$ cat src/rtl/fork_three_fifo_if.sv
// Valid/ready stream bundle used for the fork input and both branch outputs.
interface fork_three_fifo_if #(
    parameter int unsigned DW = 32
);
    logic [DW-1:0] data;
    logic          valid;
    logic          ready;

    modport master (output data, output valid, input ready);
    modport slave  (input data, input valid, output ready);
endinterface

$ cat src/rtl/fork_three_fifo.sv
// Stream fork: input FIFO feeds two independent branch FIFOs; each accepted
// word is delivered exactly once, in order, to both branch A and branch B.

module fork_three_fifo_buf #(
    parameter int unsigned DW    = 32,
    parameter int unsigned DEPTH = 16
) (
    input  logic          clk,
    input  logic          rst,
    input  logic          push_i,
    input  logic [DW-1:0] wdata_i,
    input  logic          pop_i,
    output logic [DW-1:0] rdata_o,
    output logic          empty_o,
    output logic          full_o
);
    localparam int unsigned AW = $clog2(DEPTH);
    localparam int unsigned PW = AW + 1;

    logic [PW-1:0] wr_ptr_q, wr_ptr_d;
    logic [PW-1:0] rd_ptr_q, rd_ptr_d;
    logic [DW-1:0] mem_q [DEPTH];
    logic          wr_en;
    logic          rd_en;

    // Pointer MSB is the wrap bit: equal pointers mean empty, differing wrap means full.
    assign empty_o = (wr_ptr_q == rd_ptr_q);
    assign full_o  = (wr_ptr_q[AW-1:0] == rd_ptr_q[AW-1:0]) &&
                     (wr_ptr_q[AW] != rd_ptr_q[AW]);
    assign rdata_o = mem_q[rd_ptr_q[AW-1:0]];

    assign wr_en = push_i && !full_o;
    assign rd_en = pop_i && !empty_o;

    always_comb begin
        wr_ptr_d = wr_ptr_q;
        rd_ptr_d = rd_ptr_q;
        if (wr_en) begin
            wr_ptr_d = wr_ptr_q + PW'(1);
        end
        if (rd_en) begin
            rd_ptr_d = rd_ptr_q + PW'(1);
        end
    end

    always_ff @(posedge clk or posedge rst) begin
        if (rst) begin
            wr_ptr_q <= '0;
            rd_ptr_q <= '0;
        end else begin
            wr_ptr_q <= wr_ptr_d;
            rd_ptr_q <= rd_ptr_d;
        end
    end

    // Storage is not reset; contents are only observable behind a valid pointer.
    always_ff @(posedge clk) begin
        if (wr_en) begin
            mem_q[wr_ptr_q[AW-1:0]] <= wdata_i;
        end
    end
endmodule

module fork_three_fifo #(
    parameter int unsigned DW         = 32,
    parameter int unsigned FIFO_DEPTH = 16
) (
    input  logic                clk,
    input  logic                rst,
    fork_three_fifo_if.slave    d,
    fork_three_fifo_if.master   a,
    fork_three_fifo_if.master   b
);
    logic          in_push, in_pop, in_empty, in_full;
    logic [DW-1:0] in_head;
    logic          a_push, a_pop, a_empty, a_full;
    logic [DW-1:0] a_head;
    logic          b_push, b_pop, b_empty, b_full;
    logic [DW-1:0] b_head;
    logic          done_a, done_b;
    logic          sent_a_q, sent_a_d;
    logic          sent_b_q, sent_b_d;

    fork_three_fifo_buf #(.DW(DW), .DEPTH(FIFO_DEPTH)) u_in_fifo (
        .clk     (clk),
        .rst     (rst),
        .push_i  (in_push),
        .wdata_i (d.data),
        .pop_i   (in_pop),
        .rdata_o (in_head),
        .empty_o (in_empty),
        .full_o  (in_full)
    );

    fork_three_fifo_buf #(.DW(DW), .DEPTH(FIFO_DEPTH)) u_a_fifo (
        .clk     (clk),
        .rst     (rst),
        .push_i  (a_push),
        .wdata_i (in_head),
        .pop_i   (a_pop),
        .rdata_o (a_head),
        .empty_o (a_empty),
        .full_o  (a_full)
    );

    fork_three_fifo_buf #(.DW(DW), .DEPTH(FIFO_DEPTH)) u_b_fifo (
        .clk     (clk),
        .rst     (rst),
        .push_i  (b_push),
        .wdata_i (in_head),
        .pop_i   (b_pop),
        .rdata_o (b_head),
        .empty_o (b_empty),
        .full_o  (b_full)
    );

    // Handshakes derive only from registered FIFO state, never from the peer's valid/ready.
    assign d.ready = !in_full;
    assign a.valid = !a_empty;
    assign a.data  = a_head;
    assign b.valid = !b_empty;
    assign b.data  = b_head;

    assign in_push = d.valid && !in_full;
    assign a_pop   = !a_empty && a.ready;
    assign b_pop   = !b_empty && b.ready;

    // Fork stage: the IN head leaves only once both branches have taken it.
    always_comb begin
        a_push   = 1'b0;
        b_push   = 1'b0;
        done_a   = 1'b0;
        done_b   = 1'b0;
        in_pop   = 1'b0;
        sent_a_d = sent_a_q;
        sent_b_d = sent_b_q;

        a_push = !in_empty && !sent_a_q && !a_full;
        b_push = !in_empty && !sent_b_q && !b_full;
        done_a = sent_a_q || a_push;
        done_b = sent_b_q || b_push;
        in_pop = !in_empty && done_a && done_b;

        if (in_pop) begin
            sent_a_d = 1'b0;
            sent_b_d = 1'b0;
        end else begin
            sent_a_d = sent_a_q || a_push;
            sent_b_d = sent_b_q || b_push;
        end
    end

    always_ff @(posedge clk or posedge rst) begin
        if (rst) begin
            sent_a_q <= 1'b0;
            sent_b_q <= 1'b0;
        end else begin
            sent_a_q <= sent_a_d;
            sent_b_q <= sent_b_d;
        end
    end
endmodule

$ cat src/flat_wrapper.sv
// flat-port wrapper written by rule: the top's interface ports become plain ports
module fork_three_fifo_flat 
#(
    parameter int unsigned DW         = 32,
    parameter int unsigned FIFO_DEPTH = 16
)
  (clk, rst, d_data, d_valid, d_ready, a_data, a_valid, a_ready, b_data, b_valid, b_ready);
  fork_three_fifo_if #(.DW(DW)) d_i ();
  fork_three_fifo_if #(.DW(DW)) a_i ();
  fork_three_fifo_if #(.DW(DW)) b_i ();
  input  logic clk;
  input  logic rst;
  input wire logic [$bits(d_i.data)-1:0] d_data;
  input wire logic [$bits(d_i.valid)-1:0] d_valid;
  output wire logic [$bits(d_i.ready)-1:0] d_ready;
  output wire logic [$bits(a_i.data)-1:0] a_data;
  output wire logic [$bits(a_i.valid)-1:0] a_valid;
  input wire logic [$bits(a_i.ready)-1:0] a_ready;
  output wire logic [$bits(b_i.data)-1:0] b_data;
  output wire logic [$bits(b_i.valid)-1:0] b_valid;
  input wire logic [$bits(b_i.ready)-1:0] b_ready;
  assign d_i.data = d_data;
  assign d_i.valid = d_valid;
  assign d_ready = d_i.ready;
  assign a_data = a_i.data;
  assign a_valid = a_i.valid;
  assign a_i.ready = a_ready;
  assign b_data = b_i.data;
  assign b_valid = b_i.valid;
  assign b_i.ready = b_ready;
  fork_three_fifo #(.DW(DW), .FIFO_DEPTH(FIFO_DEPTH)) u_core (.clk(clk), .rst(rst), .d(d_i), .a(a_i), .b(b_i));
endmodule
$ cat config.mk
export PLATFORM = asap7
export DESIGN_NAME = fork_three_fifo_flat
export DESIGN_NICKNAME = d
export VERILOG_FILES = /design/src/rtl/fork_three_fifo_if.sv /design/src/rtl/fork_three_fifo.sv /design/src/flat_wrapper.sv
export SDC_FILE = /design/constraint.sdc
export NUM_CORES = 1
export LEC_CHECK = 0
export BUFFER_PORTS_ARGS = -buffer_cell BUFx2_ASAP7_75t_R
export CORE_MARGIN = 1
export CORE_UTILIZATION = 55
export CORNER = BC
export CTS_BUF_LIST = BUFx4_ASAP7_75t_R BUFx8_ASAP7_75t_R
export DETAILED_ROUTE_END_ITERATION = 8
export HOLD_SLACK_MARGIN = 8.0
export PLACE_DENSITY = 0.73
export SLEW_MARGIN = 20
export SYNTH_ARGS = -nofsm -noshare
export SYNTH_HDL_FRONTEND = slang
export SYNTH_SLANG_ARGS = --single-unit
$ cat constraint.sdc
# times in ps, capacitances in fF
create_clock -name clk -period 283 [get_ports clk]
set_input_delay 56.6 -clock clk [delete_from_list [all_inputs] [get_ports clk]]
set_output_delay 56.6 -clock clk [all_outputs]
set_load 2 [all_outputs]
==> run summary, run 1 <==
• 163 — Cell Rows
• b_ready — Hold Path Origin
• 0.417 — area share of the leading cell type in the synthesized netlist
• 103 — count of input and output buffers
• 0.00831 — share of the synthesized netlist area taken by xor and xnor gates
• yes — RSZ-0062 raised after global routing
• 371 ps — time the final worst path needs with I/O delays and setup
• 104 — IO Pins
• 177 — total clock buffers created by CTS
• -15376 ps — sum of negative setup slack
• 0.192 — area share of and/or/nand/nor cells after synthesis
• 77.1k — vias after detailed routing
• 7 — DR pass1 iterations
• 7.55 ps — setup clock skew after layout
• 0 — post-detailed-route DRC marker count
• 35 — number of distinct library cell variants in the gate-level netlist after synthesis
• 0.283 — Compound-Gate Fraction of Synth Area
• 0.139 — total routing usage reported by global routing
• register — kind of launch point of the worst setup path
• 142 ps — Tightest Pin Transition
• 87 ps — clock insertion delay at the later pin of the skew report
• 27100 um — routed wire length
• 13300 um — M3 layer wire length in the routed design
• 314 ps — critical path arrival
• in2reg — hold crit path type
• built — CTS tree
• 4 — maximum level of the CTS H-tree
• 1.31 — final clock period utilization by the worst path
• -87.8 ps — Setup WS post-layout
• 0.580 — global placer's final weighted congestion
• reg2out — Setup Crit Path Kind
• 0.555 — worst-case headroom to the max-slew limit
• 3760 um — Detail Route M4 WL
• DFFHQNx1 — leading cell type by number of instances after synthesis
• finished with violations — run status
• output pin — Critical Path End Type
• 3.00 um — final routed wire length divided by cell count
• 1070 um2 — combined area of all synthesized cells
• 1940 um2 — area of the core
• 9282 — number of filler cells placed in the layout
• DFFHQNx1, NAND2x1, AO21x1 — biggest area contributors in the synthesized netlist
• 46.2 um — Die X-Extent
• 2.70 GHz — highest attainable clock frequency
• 1568 — Clock Sinks
• 0.608 — utilization after layout
• 8219 — instance count of the mapped netlist
• BUFx8 — cell at the root of the clock tree
• 882 — Setup violations, final
• 760 nW — leakage power
• 1568 — flip-flop and latch count after synthesis
• 1809 — First DRT Iteration DRCs
• 0 — adder-cell share of the synthesized area
• 5 — sum of buffers and inverters on the critical path
• 0 — number of max-cap violations
• 0.429 — sequential area share after synthesis
• 1 — Syn. warnings
• 9 — CP Max Fanout
• DFFASRHQNx1 — highest-delay cell along the critical path
• 0 — global route total overflow
• 37800 um — wire length of the first global-routing pass
• compound AO/OA/AOI/OAI gates — main combinational cell family by area after synthesis
• 0.553 — effective utilization at floorplan
• 0 — Ant. Diodes
• 65.8k — via count of the first global-routing pass
• 49500 nW/um2 — Cell Pwr Density
• 0 — number of failing hold endpoints at the final stage
• DFFHQNx1 — most area-hungry cell type in the Yosys netlist
• 10.0% — synthesis-to-finish area growth
• DFFHQNx1 — Top FF cell, synth
• 15600 um — total half-perimeter wirelength after legalization and detailed placement
• 8.56 — via-per-instance ratio
• 0.131 um2 — post-synthesis area per instance
• 12 ps — clock transition at the register clock pins on the worst setup and hold paths after CTS
• 8498 — final net count
• 2130 um2 — area enclosed by the die boundary
• 44 ps — Slowest Stage Delay on Critical Path
• negative setup slack — violations in the final reports
• 58 — pin count of the biggest net entering global routing
• 3 — Longest Clk Path Bufs
• BUFx6f -> BUFx3 -> BUFx12f -> BUFx12f -> NAND2x1 -> OA211x2 -> OR3x1 -> AND3x1 -> AO21x2 -> BUFx3 — critical-path cell list
• buffers and inverters — Worst path top cell family by delay
• DFFHQNx1, NAND2x1, AO21x1, OA21x2, NOR2x1 — Commonest cells post-synth
• 226 ps — worst endpoint required time
• u_core.u_a_fifo.rd_ptr_q[0] — Crit. Startpoint
• 9460 um — M2 Wirelength
• 0 — count of pins over their slew limit
• 0.0204 — fraction of synthesis flops using an asynchronous set or reset pin
• 0.338 — share of cells above drive strength 1
• 0 — DRT antenna net count
• 1080 um2 — cell area after placement
• 46.2 um — vertical die dimension
• 1180 um2 — post-route cell area
• 17.2 mV — largest vdd supply drop
• u_core.u_b_fifo.rd_ptr_q[0] — beginning of the worst register-to-register path
## area by class of cell
| cell class | instances | area [um2] | area share |
|---|---|---|---|
| repair inverters | 1 | 0.0875 | 0.0000741 |
| repair buffers | 847 | 113 | 0.0954 |
| well taps | 408 | 11.9 | 0.0101 |
| tie cells | 32 | 1.40 | 0.00119 |
| multi-input cells | 5356 | 526 | 0.445 |
| clock inverters | 26 | 1.95 | 0.00165 |
| inverters | 478 | 21.4 | 0.0181 |
| flip-flops and latches | 1568 | 460 | 0.390 |
| clock buffers | 293 | 45.6 | 0.0386 |
## state kept, by name, summed over array words and instances (netlist names)
name / flops
u_core.u_a_fifo.mem_q: 512
u_core.u_a_fifo.wr_ptr_q: 5
u_core.u_in_fifo.rd_ptr_q: 5
u_core.u_b_fifo.mem_q: 512
u_core.u_in_fifo.mem_q: 512
u_core.sent_a_q: 1
u_core.u_b_fifo.wr_ptr_q: 5
u_core.u_b_fifo.rd_ptr_q: 5
u_core.u_in_fifo.wr_ptr_q: 5
u_core.sent_b_q: 1
u_core.u_a_fifo.rd_ptr_q: 5
## tightest hold or removal path, stage by stage
cell and delay, ps:
BUFx2 11, BUFx2 16, INVx1 10, OA21x2 17
NOR2x1 7
## layer usage
metal | vias up | GRT usage | part of all wire
M1 | 28200 | - | -
M2 | 42700 | 0.335 | 0.35
M3 | 5746 | 0.287 | 0.49
M4 | 494 | 0.0309 | 0.14
M5 | 4 | 0.0216 | 0.020
M6 | 0 | 0 | 0.00015
M7 | - | 0 | 0
## cells in the final DEF, fill, tap and decap left out, drive strengths merged, types with 69 or more instances in the layout
master / netlist / layout
AND2: 151 / 157
AND4: 69 / 69
AND3: 71 / 71
BUF: 825 / 1140
OA21: 902 / 902
INV: 478 / 505
NOR2: 523 / 524
NAND2: 1224 / 1224
OR3: 142 / 142
DFFHQN: 1536 / 1536
AO21: 1211 / 1211
OA211: 450 / 450
AOI21: 193 / 193
AO221: 127 / 127
## power by group
part	switching [mW]	internal [mW]	total (mW)
Combinational	15.8	16.8	32.5
Clock	3.07	4.09	7.17
Sequential	2.96	15.9	18.8
Total	21.8	36.7	58.5
## stage by stage
| step | hold WS (ps) | total power [mW] | std cells | worst slack [ps] |
|---|---|---|---|---|
| 2_1_floorplan | 33.7 | 43.5 | 8250 | 27.4 |
| 3_3_place_gp | 34.7 | 48.0 | 8396 | -1.39 |
| 3_5_place_dp | 35.1 | 48.2 | 8396 | -0.845 |
| 4_1_cts | 8.62 | 56.3 | 8845 | -88.1 |
| 5_1_grt | 14.2 | 60.0 | 9009 | -100 |
| 6_report | 22.5 | 58.5 | 9009 | -87.8 |
## logic make-up after synthesis
logic type | after synthesis
buffers and inverters | 1303
AO/OA/AOI/OAI | 2982
XOR/XNOR | 55
flip-flops | 1568
AND/OR/NAND/NOR | 2310
other | 1
## timing repair
item | CTS | global route
cloned | 41 | 83
hold buffers | 75 | 0
endpoints found under the hold margin | 527 | 0
setup buffers | 14 | 82
gates resized for setup | 235 | 341
pin swaps | 27 | 108
endpoints found under the setup margin | 68 | 610
## path summary, 6_finish.rpt
check,end,slack (ps),depth (start not counted)
setup reg to reg,u_core.u_b_fifo.mem_q[8][12],-34,12
hold reg to reg,u_core.u_in_fifo.mem_q[11][31],35,1
setup / recovery,a_data[11],-88,10
max in group asynchronous,u_core.u_b_fifo.wr_ptr_q[2],230,5
hold / removal,u_core.u_b_fifo.rd_ptr_q[0],23,5
min in group asynchronous,u_core.sent_a_q,28,5
(Power assumes the default switching activity.)
==> run 2: changes to the inputs <==
--- a/config.mk
+++ b/config.mk
@@ -6,6 +6,7 @@
 export NUM_CORES = 1
 export LEC_CHECK = 0
 export BUFFER_PORTS_ARGS = -buffer_cell BUFx2_ASAP7_75t_R
+export CORE_ASPECT_RATIO = 1.5
 export CORE_MARGIN = 1
 export CORE_UTILIZATION = 55
 export CORNER = BC
@@ -13,6 +14,7 @@
 export DETAILED_ROUTE_END_ITERATION = 8
 export HOLD_SLACK_MARGIN = 8.0
 export PLACE_DENSITY = 0.73
+export RECOVER_POWER = 50
 export SLEW_MARGIN = 20
 export SYNTH_ARGS = -nofsm -noshare
 export SYNTH_HDL_FRONTEND = slang
==> run 2 against run 1 <==
Against the previous run:
- critical endpoint is now b_data[4]
- register-to-register slack worse by 11 ps
- sequential share of layout area hardly changed
- first-iteration DRC count is 6.5% lower
- the flow still finishes with violations (negative setup slack)
- flip-flop and latch count stayed put
- die area is 0.17% higher
==> run summary, run 2 (synthesis gave the netlist of run 1 again) <==
• 331 ps — critical path arrival
• 178 — total clock buffers created by CTS
• reg2out — Setup Crit Path Kind
• 66.3k — via count of the first global-routing pass
• 16.2 mV — largest vdd supply drop
• 103 — count of input and output buffers
• 1692 — First DRT Iteration DRCs
• 36900 um — wire length of the first global-routing pass
• 14500 um — M3 layer wire length in the routed design
• 862 — Setup violations, final
• BUFx8 — cell at the root of the clock tree
• 8.04 ps — setup clock skew after layout
• 20 — CP Max Fanout
• 6 — DR pass1 iterations
• 2710 um — Detail Route M4 WL
• 49000 nW/um2 — Cell Pwr Density
• register — kind of launch point of the worst setup path
• DFFHQNx1 — most common cell after layout, fill and taps aside
• 0.135 — total routing usage reported by global routing
• 0 — DRT antenna net count
• 9563 — number of filler cells placed in the layout
• 173 ps — Tightest Pin Transition
• 8430 um — M2 Wirelength
• 9.89% — synthesis-to-finish area growth
• output pin — Critical Path End Type
• 0 — number of failing hold endpoints at the final stage
• 0 — number of max-cap violations
• -105 ps — Setup WS post-layout
• 2140 um2 — area enclosed by the die boundary
• negative setup slack — violations in the final reports
• in2reg — hold crit path type
• 8.27 — via-per-instance ratio
• 0 — post-detailed-route DRC marker count
• 2.89 um — final routed wire length divided by cell count
• 0.342 — share of cells above drive strength 1
• 226 ps — worst endpoint required time
• 0.587 — global placer's final weighted congestion
• 4 — Longest Clk Path Bufs
• 9123 — Layout Cells excl Fill
• 75.4k — vias after detailed routing
• 8545 — final net count
• 0.461 — worst-case headroom to the max-slew limit
• 38.1 um — Die X-Extent
• 104 — IO Pins
• 16100 um — total half-perimeter wirelength after legalization and detailed placement
• 4 — maximum level of the CTS H-tree
• 57.8 mW — Pwr Total
• 0 — count of pins over their slew limit
• 200 — Cell Rows
• 753 nW — leakage power
• 13 ps — clock transition at the register clock pins on the worst setup and hold paths after CTS
• 1568 — Clock Sinks
• yes — RSZ-0062 raised after global routing
• finished with violations — run status
• DFFHQNx1, AO21x1, NAND2x1 — most frequent cells in the layout
• 388 ps — time the final worst path needs with I/O delays and setup
• built — CTS tree
• 2.58 GHz — highest attainable clock frequency
• 3.62 ps — post-placement worst setup slack
• 1.37 — final clock period utilization by the worst path
• 94 ps — clock insertion delay at the later pin of the skew report
• 26400 um — routed wire length
• 1940 um2 — area of the core
• 0.552 — effective utilization at floorplan
• 56.1 um — vertical die dimension
• 0 — global route total overflow
• 50 — pin count of the biggest net entering global routing
• 8514 — Placed Cells incl. Taps
• 0 — Ant. Diodes
run 2: cell count changes in the layout (fill, tap and decap cells not counted), moves of 6 or more:
cell | previous run | this run
BUFx2 | 126 | 198
NAND2x1 | 1188 | 1149
NAND2x2 | 36 | 75
BUFx4 | 99 | 66
BUFx6f | 229 | 209
AND5x2 | 20 | 5
AND5x1 | 1 | 15
BUFx4f | 39 | 50
BUFx3 | 293 | 301
BUFx16f | 10 | 4
BUFx8 | 216 | 222
run 2: layout make-up:
cell class,count,area (um2),area share
inverters,478,21.2,0.0180
well taps,501,14.6,0.0124
repair buffers,901,112,0.0952
clock inverters,20,1.30,0.00110
clock buffers,274,44.1,0.0374
flip-flops and latches,1568,460,0.390
tie cells,32,1.40,0.00119
multi-input cells,5349,524,0.445
run 2: repair_timing:
item	in CTS	in global routing
hold buffers	101	0
gates resized for setup	202	378
setup buffers	19	96
pin swaps	33	109
setup endpoints to repair	67	766
cloned	31	74
endpoints found under the hold margin	541	0
run 2: report_power, final:
group / total, mW / leakage (nW) / switching [mW] / internal (mW)
sequential: 18.9 / 227 / 3.00 / 15.9
clock: 6.97 / 38.5 / 2.99 / 3.97
combinational: 32.0 / 488 / 15.4 / 16.5
total: 57.8 / 753 / 21.4 / 36.4
run 2: worst paths after layout:
kind / end / slack, ps / cells after the start / from
worst max-delay path: b_data[4] / -105 / 9 / u_core.u_b_fifo.rd_ptr_q[0]
min in group asynchronous: u_core.u_in_fifo.wr_ptr_q[1] / 25 / 6 / rst
worst max register to register: u_core.u_b_fifo.mem_q[12][25] / -46 / 9 / u_core.u_b_fifo.rd_ptr_q[0]
worst min register to register: u_core.u_in_fifo.mem_q[11][31] / 36 / 1 / u_core.u_in_fifo.mem_q[11][31]
max in group asynchronous: u_core.u_b_fifo.wr_ptr_q[0] / 221 / 6 / rst
worst min-delay path: u_core.u_in_fifo.mem_q[10][6] / 20 / 4 / d_data[6]
run 2: layer usage:
metal,GRT usage,part of all wire
M6,0,0.00046
M2,0.288,0.32
M3,0.314,0.55
M5,0.0255,0.028
M4,0.0220,0.10
M7,0.000231,0.00015
run 2: worst max-delay path, stage by stage (launching register included):
cell         delay [ps]
DFFASRHQNx1          49
BUFx6f               19
BUFx3                16
BUFx16f              15
NAND2x2               8
OA211x2              30
OR3x1                20
AND3x1               13
AO21x1               17
BUFx3                15
run 2: per-stage QoR:
step / utilization / setup TNS [ps] / cell area [um2] / hold slack (ps)
4_1_cts: 0.591 / -6582 / 1150 / 8.03
5_1_grt: 0.606 / -19252 / 1180 / 13.4
3_5_place_dp: 0.556 / 0 / 1080 / 35.0
6_report: 0.606 / -16485 / 1180 / 19.8
3_3_place_gp: 0.556 / 0 / 1080 / 34.8
2_1_floorplan: - / 0 / 1070 / 33.7
==> run 3: changes to the inputs <==
--- a/config.mk
+++ b/config.mk
@@ -5,6 +5,7 @@
 export SDC_FILE = /design/constraint.sdc
 export NUM_CORES = 1
 export LEC_CHECK = 0
+export ABC_AREA = 1
 export BUFFER_PORTS_ARGS = -buffer_cell BUFx2_ASAP7_75t_R
 export CORE_ASPECT_RATIO = 1.5
 export CORE_MARGIN = 1
@@ -15,6 +16,7 @@
 export HOLD_SLACK_MARGIN = 8.0
 export PLACE_DENSITY = 0.73
 export RECOVER_POWER = 50
+export SETUP_SLACK_MARGIN = 40.0
 export SLEW_MARGIN = 20
 export SYNTH_ARGS = -nofsm -noshare
 export SYNTH_HDL_FRONTEND = slang
==> run 3 against run 2 <==
Against the previous run:
- the run still ends with negative setup slack unresolved
- fmax shrank 0.87%
- wire length grew 31%
- power grew 18%
- via count grew 28%
- first-iteration DRC count shrank 7.6%
- critical path depth is the same
- highest routed layer unchanged
- synthesized cell count grew 32%
==> run summary, run 3 <==
• 17 — depth of the worst register-to-register path
• -29.0 ps — post-placement worst setup slack
• 391 ps — time the final worst path needs with I/O delays and setup
• 880 nW — leakage power
• 62.7 um — vertical die dimension
• 0.553 — effective utilization at floorplan
• 0 — global route total overflow
• 0.259 — fraction of power consumed by sequential logic
• 68.2 mW — Pwr Total
• 16.9 mV — largest vdd supply drop
• 0 — post-detailed-route DRC marker count
• 4 — maximum level of the CTS H-tree
• 98 ps — clock insertion delay at the later pin of the skew report
• DFFHQNx1 — Top FF cell, synth
• built — CTS tree
• 2.56 GHz — highest attainable clock frequency
• 1350 um2 — combined area of all synthesized cells
• 2.91 um — final routed wire length divided by cell count
• 0.150 — total routing usage reported by global routing
• 9.39% — synthesis-to-finish area growth
• -108 ps — Setup WS post-layout
• OAI21x1 — leading cell type by number of instances after synthesis
• 8 — DR pass1 iterations
• 226 ps — worst endpoint required time
• 4 — Longest Clk Path Bufs
• 0.341 — sequential area share after synthesis
• 11.2k — final net count
• 12.0k — number of filler cells placed in the layout
• d_data[20] — Hold Path Origin
• 0 — number of max-cap violations
• 35.4 mW — Int Pwr
• u_core.u_a_fifo.mem_q[4][15] — worst r2r dst
• negative setup slack — violations in the final reports
• 28 — number of distinct library cell variants in the gate-level netlist after synthesis
• 96.5k — vias after detailed routing
• 8.14 — via-per-instance ratio
• 224 — Cell Rows
• 103 — count of input and output buffers
• OAI21x1 — most common cell after layout, fill and taps aside
• 11.0 ps — setup clock skew after layout
• u_core.u_in_fifo.mem_q[1][20] — Worst Hold Path EP
• 46200 nW/um2 — Cell Pwr Density
• 30 — CP Max Fanout
• 0.480 — Sw Ratio
• finished with violations — run status
• 0 — Ant. Diodes
• 0.124 um2 — post-synthesis area per instance
• 460 um2 — total area of sequential cells
• OAI21x1, INVx1, DFFHQNx1 — most frequent cells in the layout
• 12 ps — clock transition at the register clock pins on the worst setup and hold paths after CTS
• 0.144 — share of cells above drive strength 1
• 87.6k — via count of the first global-routing pass
• 181 — total clock buffers created by CTS
• 0.106 — Clock Power Share
• 3 — number of cells on the worst hold path
• -53 ps — setup slack on the worst flop-to-flop path
• 0 — count of pins over their slew limit
• 0.332 — area share of the leading cell type in the synthesized netlist
• 1 — Syn. warnings
• 32.8 mW — Psw
• reg2out — Setup Crit Path Kind
• 0 — number of failing hold endpoints at the final stage
• 0.634 — power share of the combinational group
• 1564 — First DRT Iteration DRCs
• 34400 um — routed wire length
• 0.602 — global placer's final weighted congestion
• 1568 — flip-flop and latch count after synthesis
• DFFHQNx1, OAI21x1, NAND3x1 — biggest area contributors in the synthesized netlist
• OAI21x1, INVx1, DFFHQNx1, NAND2x1, AO21x1 — Commonest cells post-synth
• 50400 um — wire length of the first global-routing pass
• BUFx8 — cell at the root of the clock tree
• 1568 — Clock Sinks
• 0.0204 — fraction of synthesis flops using an asynchronous set or reset pin
• DFFHQNx1 — most area-hungry cell type in the Yosys netlist
• 335 ps — critical path arrival
• register — kind of launch point of the worst setup path
• 1447 — Setup violations, final
• 10.9k — instance count of the mapped netlist
• in2reg — hold crit path type
• 1.38 — final clock period utilization by the worst path
• output pin — Critical Path End Type
• 104 — IO Pins
• 0.604 — utilization after layout
• 78 — pin count of the biggest net entering global routing
• u_core.u_a_fifo.rd_ptr_q[1] — beginning of the worst register-to-register path
• 22900 um — total half-perimeter wirelength after legalization and detailed placement
• 2440 um2 — area of the core
• 42.4 um — Die X-Extent
• 741 um2 — multi-input logic area
• 0.224 — worst-case headroom to the max-slew limit
• 2660 um2 — area enclosed by the die boundary
• 248 ps — Tightest Pin Transition
• 0 — DRT antenna net count
• yes — RSZ-0062 raised after global routing
-- run 3: cell types whose count changed after synthesis, sizes merged, moves of 167 or more --
cell / delta
OA21: -873
NOR2: -222
BUF: +225
NAND3: +969
INV: +1087
OA211: -450
NAND2: +167
OAI21: +2247
-- run 3: layout make-up --
cell class              count  area share
clock buffers             294      0.0312
clock inverters            16    0.000928
inverters                1565      0.0472
multi-input cells        6698       0.502
flip-flops and latches   1568       0.312
well taps                 561      0.0111
tie cells                  32    0.000948
repair buffers           1113      0.0951
repair inverters            3    0.000207
-- run 3: routing by layer --
layer / routed length (um) / track usage / vias up
M7: 11 / 0 / -
M6: 5 / 0 / 4
M5: 923 / 0.0271 / 8
M4: 3800 / 0.0251 / 578
M3: 19200 / 0.355 / 6135
M2: 10500 / 0.310 / 54200
M1: - / - / 35600
-- run 3: worst max-delay path by stage --
| stage | end | depth (start not counted) | slack [ps] | startpoint |
|---|---|---|---|---|
| floorplan | u_core.u_b_fifo.mem_q[15][23] | 9 | 40 | u_core.u_in_fifo.wr_ptr_q[1] |
| global placement | u_core.u_a_fifo.mem_q[15][21] | 9 | -23 | u_core.u_a_fifo.rd_ptr_q[1] |
| detailed placement | u_core.u_a_fifo.mem_q[15][19] | 9 | -29 | u_core.u_a_fifo.rd_ptr_q[1] |
| CTS | a_data[1] | 9 | -112 | u_core.u_a_fifo.rd_ptr_q[0] |
| global route | b_data[0] | 10 | -116 | u_core.u_b_fifo.rd_ptr_q[0] |
| finish | a_data[17] | 9 | -108 | u_core.u_a_fifo.rd_ptr_q[0] |
-- run 3: cells by family (layout without fill, tap and decap cells) --
kind of cell | count (synthesis) | count (layout) | share of synthesized area
XOR/XNOR | 47 | 47 | 0.00558
flip-flops | 1568 | 1568 | 0.341
AND/OR/NAND/NOR | 2726 | 2726 | 0.230
other | 1 | 32 | 0.0000324
buffers and inverters | 2615 | 2991 | 0.113
AO/OA/AOI/OAI | 3925 | 3925 | 0.310
-- run 3: worst max-delay path: stages, from the launching register on --
cell	delay, ps
DFFASRHQNx1	46
BUFx6f	21
BUFx12f	15
BUFx12f	20
AO21x1	23
AO21x1	16
AO21x1	15
OA21x2	13
OAI21x1	21
BUFx3	21
-- run 3: repair_timing --
action	CTS	global route
hold buffers	27	0
pin swaps	41	126
endpoints found under the setup margin	1616	1616
gates resized for setup	183	202
setup buffers	38	78
hold endpoints to repair	114	0
gates cloned	9	41
-- run 3: power by group through the flow --
stage / clock, mW / sequential, mW / combinational [mW]
after floorplan: 0 / 17.7 / 32.6
after CTS: 7.24 / 17.7 / 41.5
after global routing: 7.52 / 17.9 / 44.6
final: 7.25 / 17.7 / 43.2
after global placement: 0 / 17.9 / 40.2
after detailed placement: 0 / 18.0 / 40.6
-- run 3: per-stage QoR --
stage / hold slack [ps] / setup TNS, ps / cell area [um2] / instances
after floorplan: 33.4 / 0 / 1350 / 10900
after global placement: 34.1 / -827 / 1390 / 11300
after detailed placement: 34.4 / -1140 / 1390 / 11300
after CTS: 8.02 / -10329 / 1450 / 11700
after global routing: 15.7 / -44178 / 1480 / 11900
final: 22.3 / -33808 / 1480 / 11900
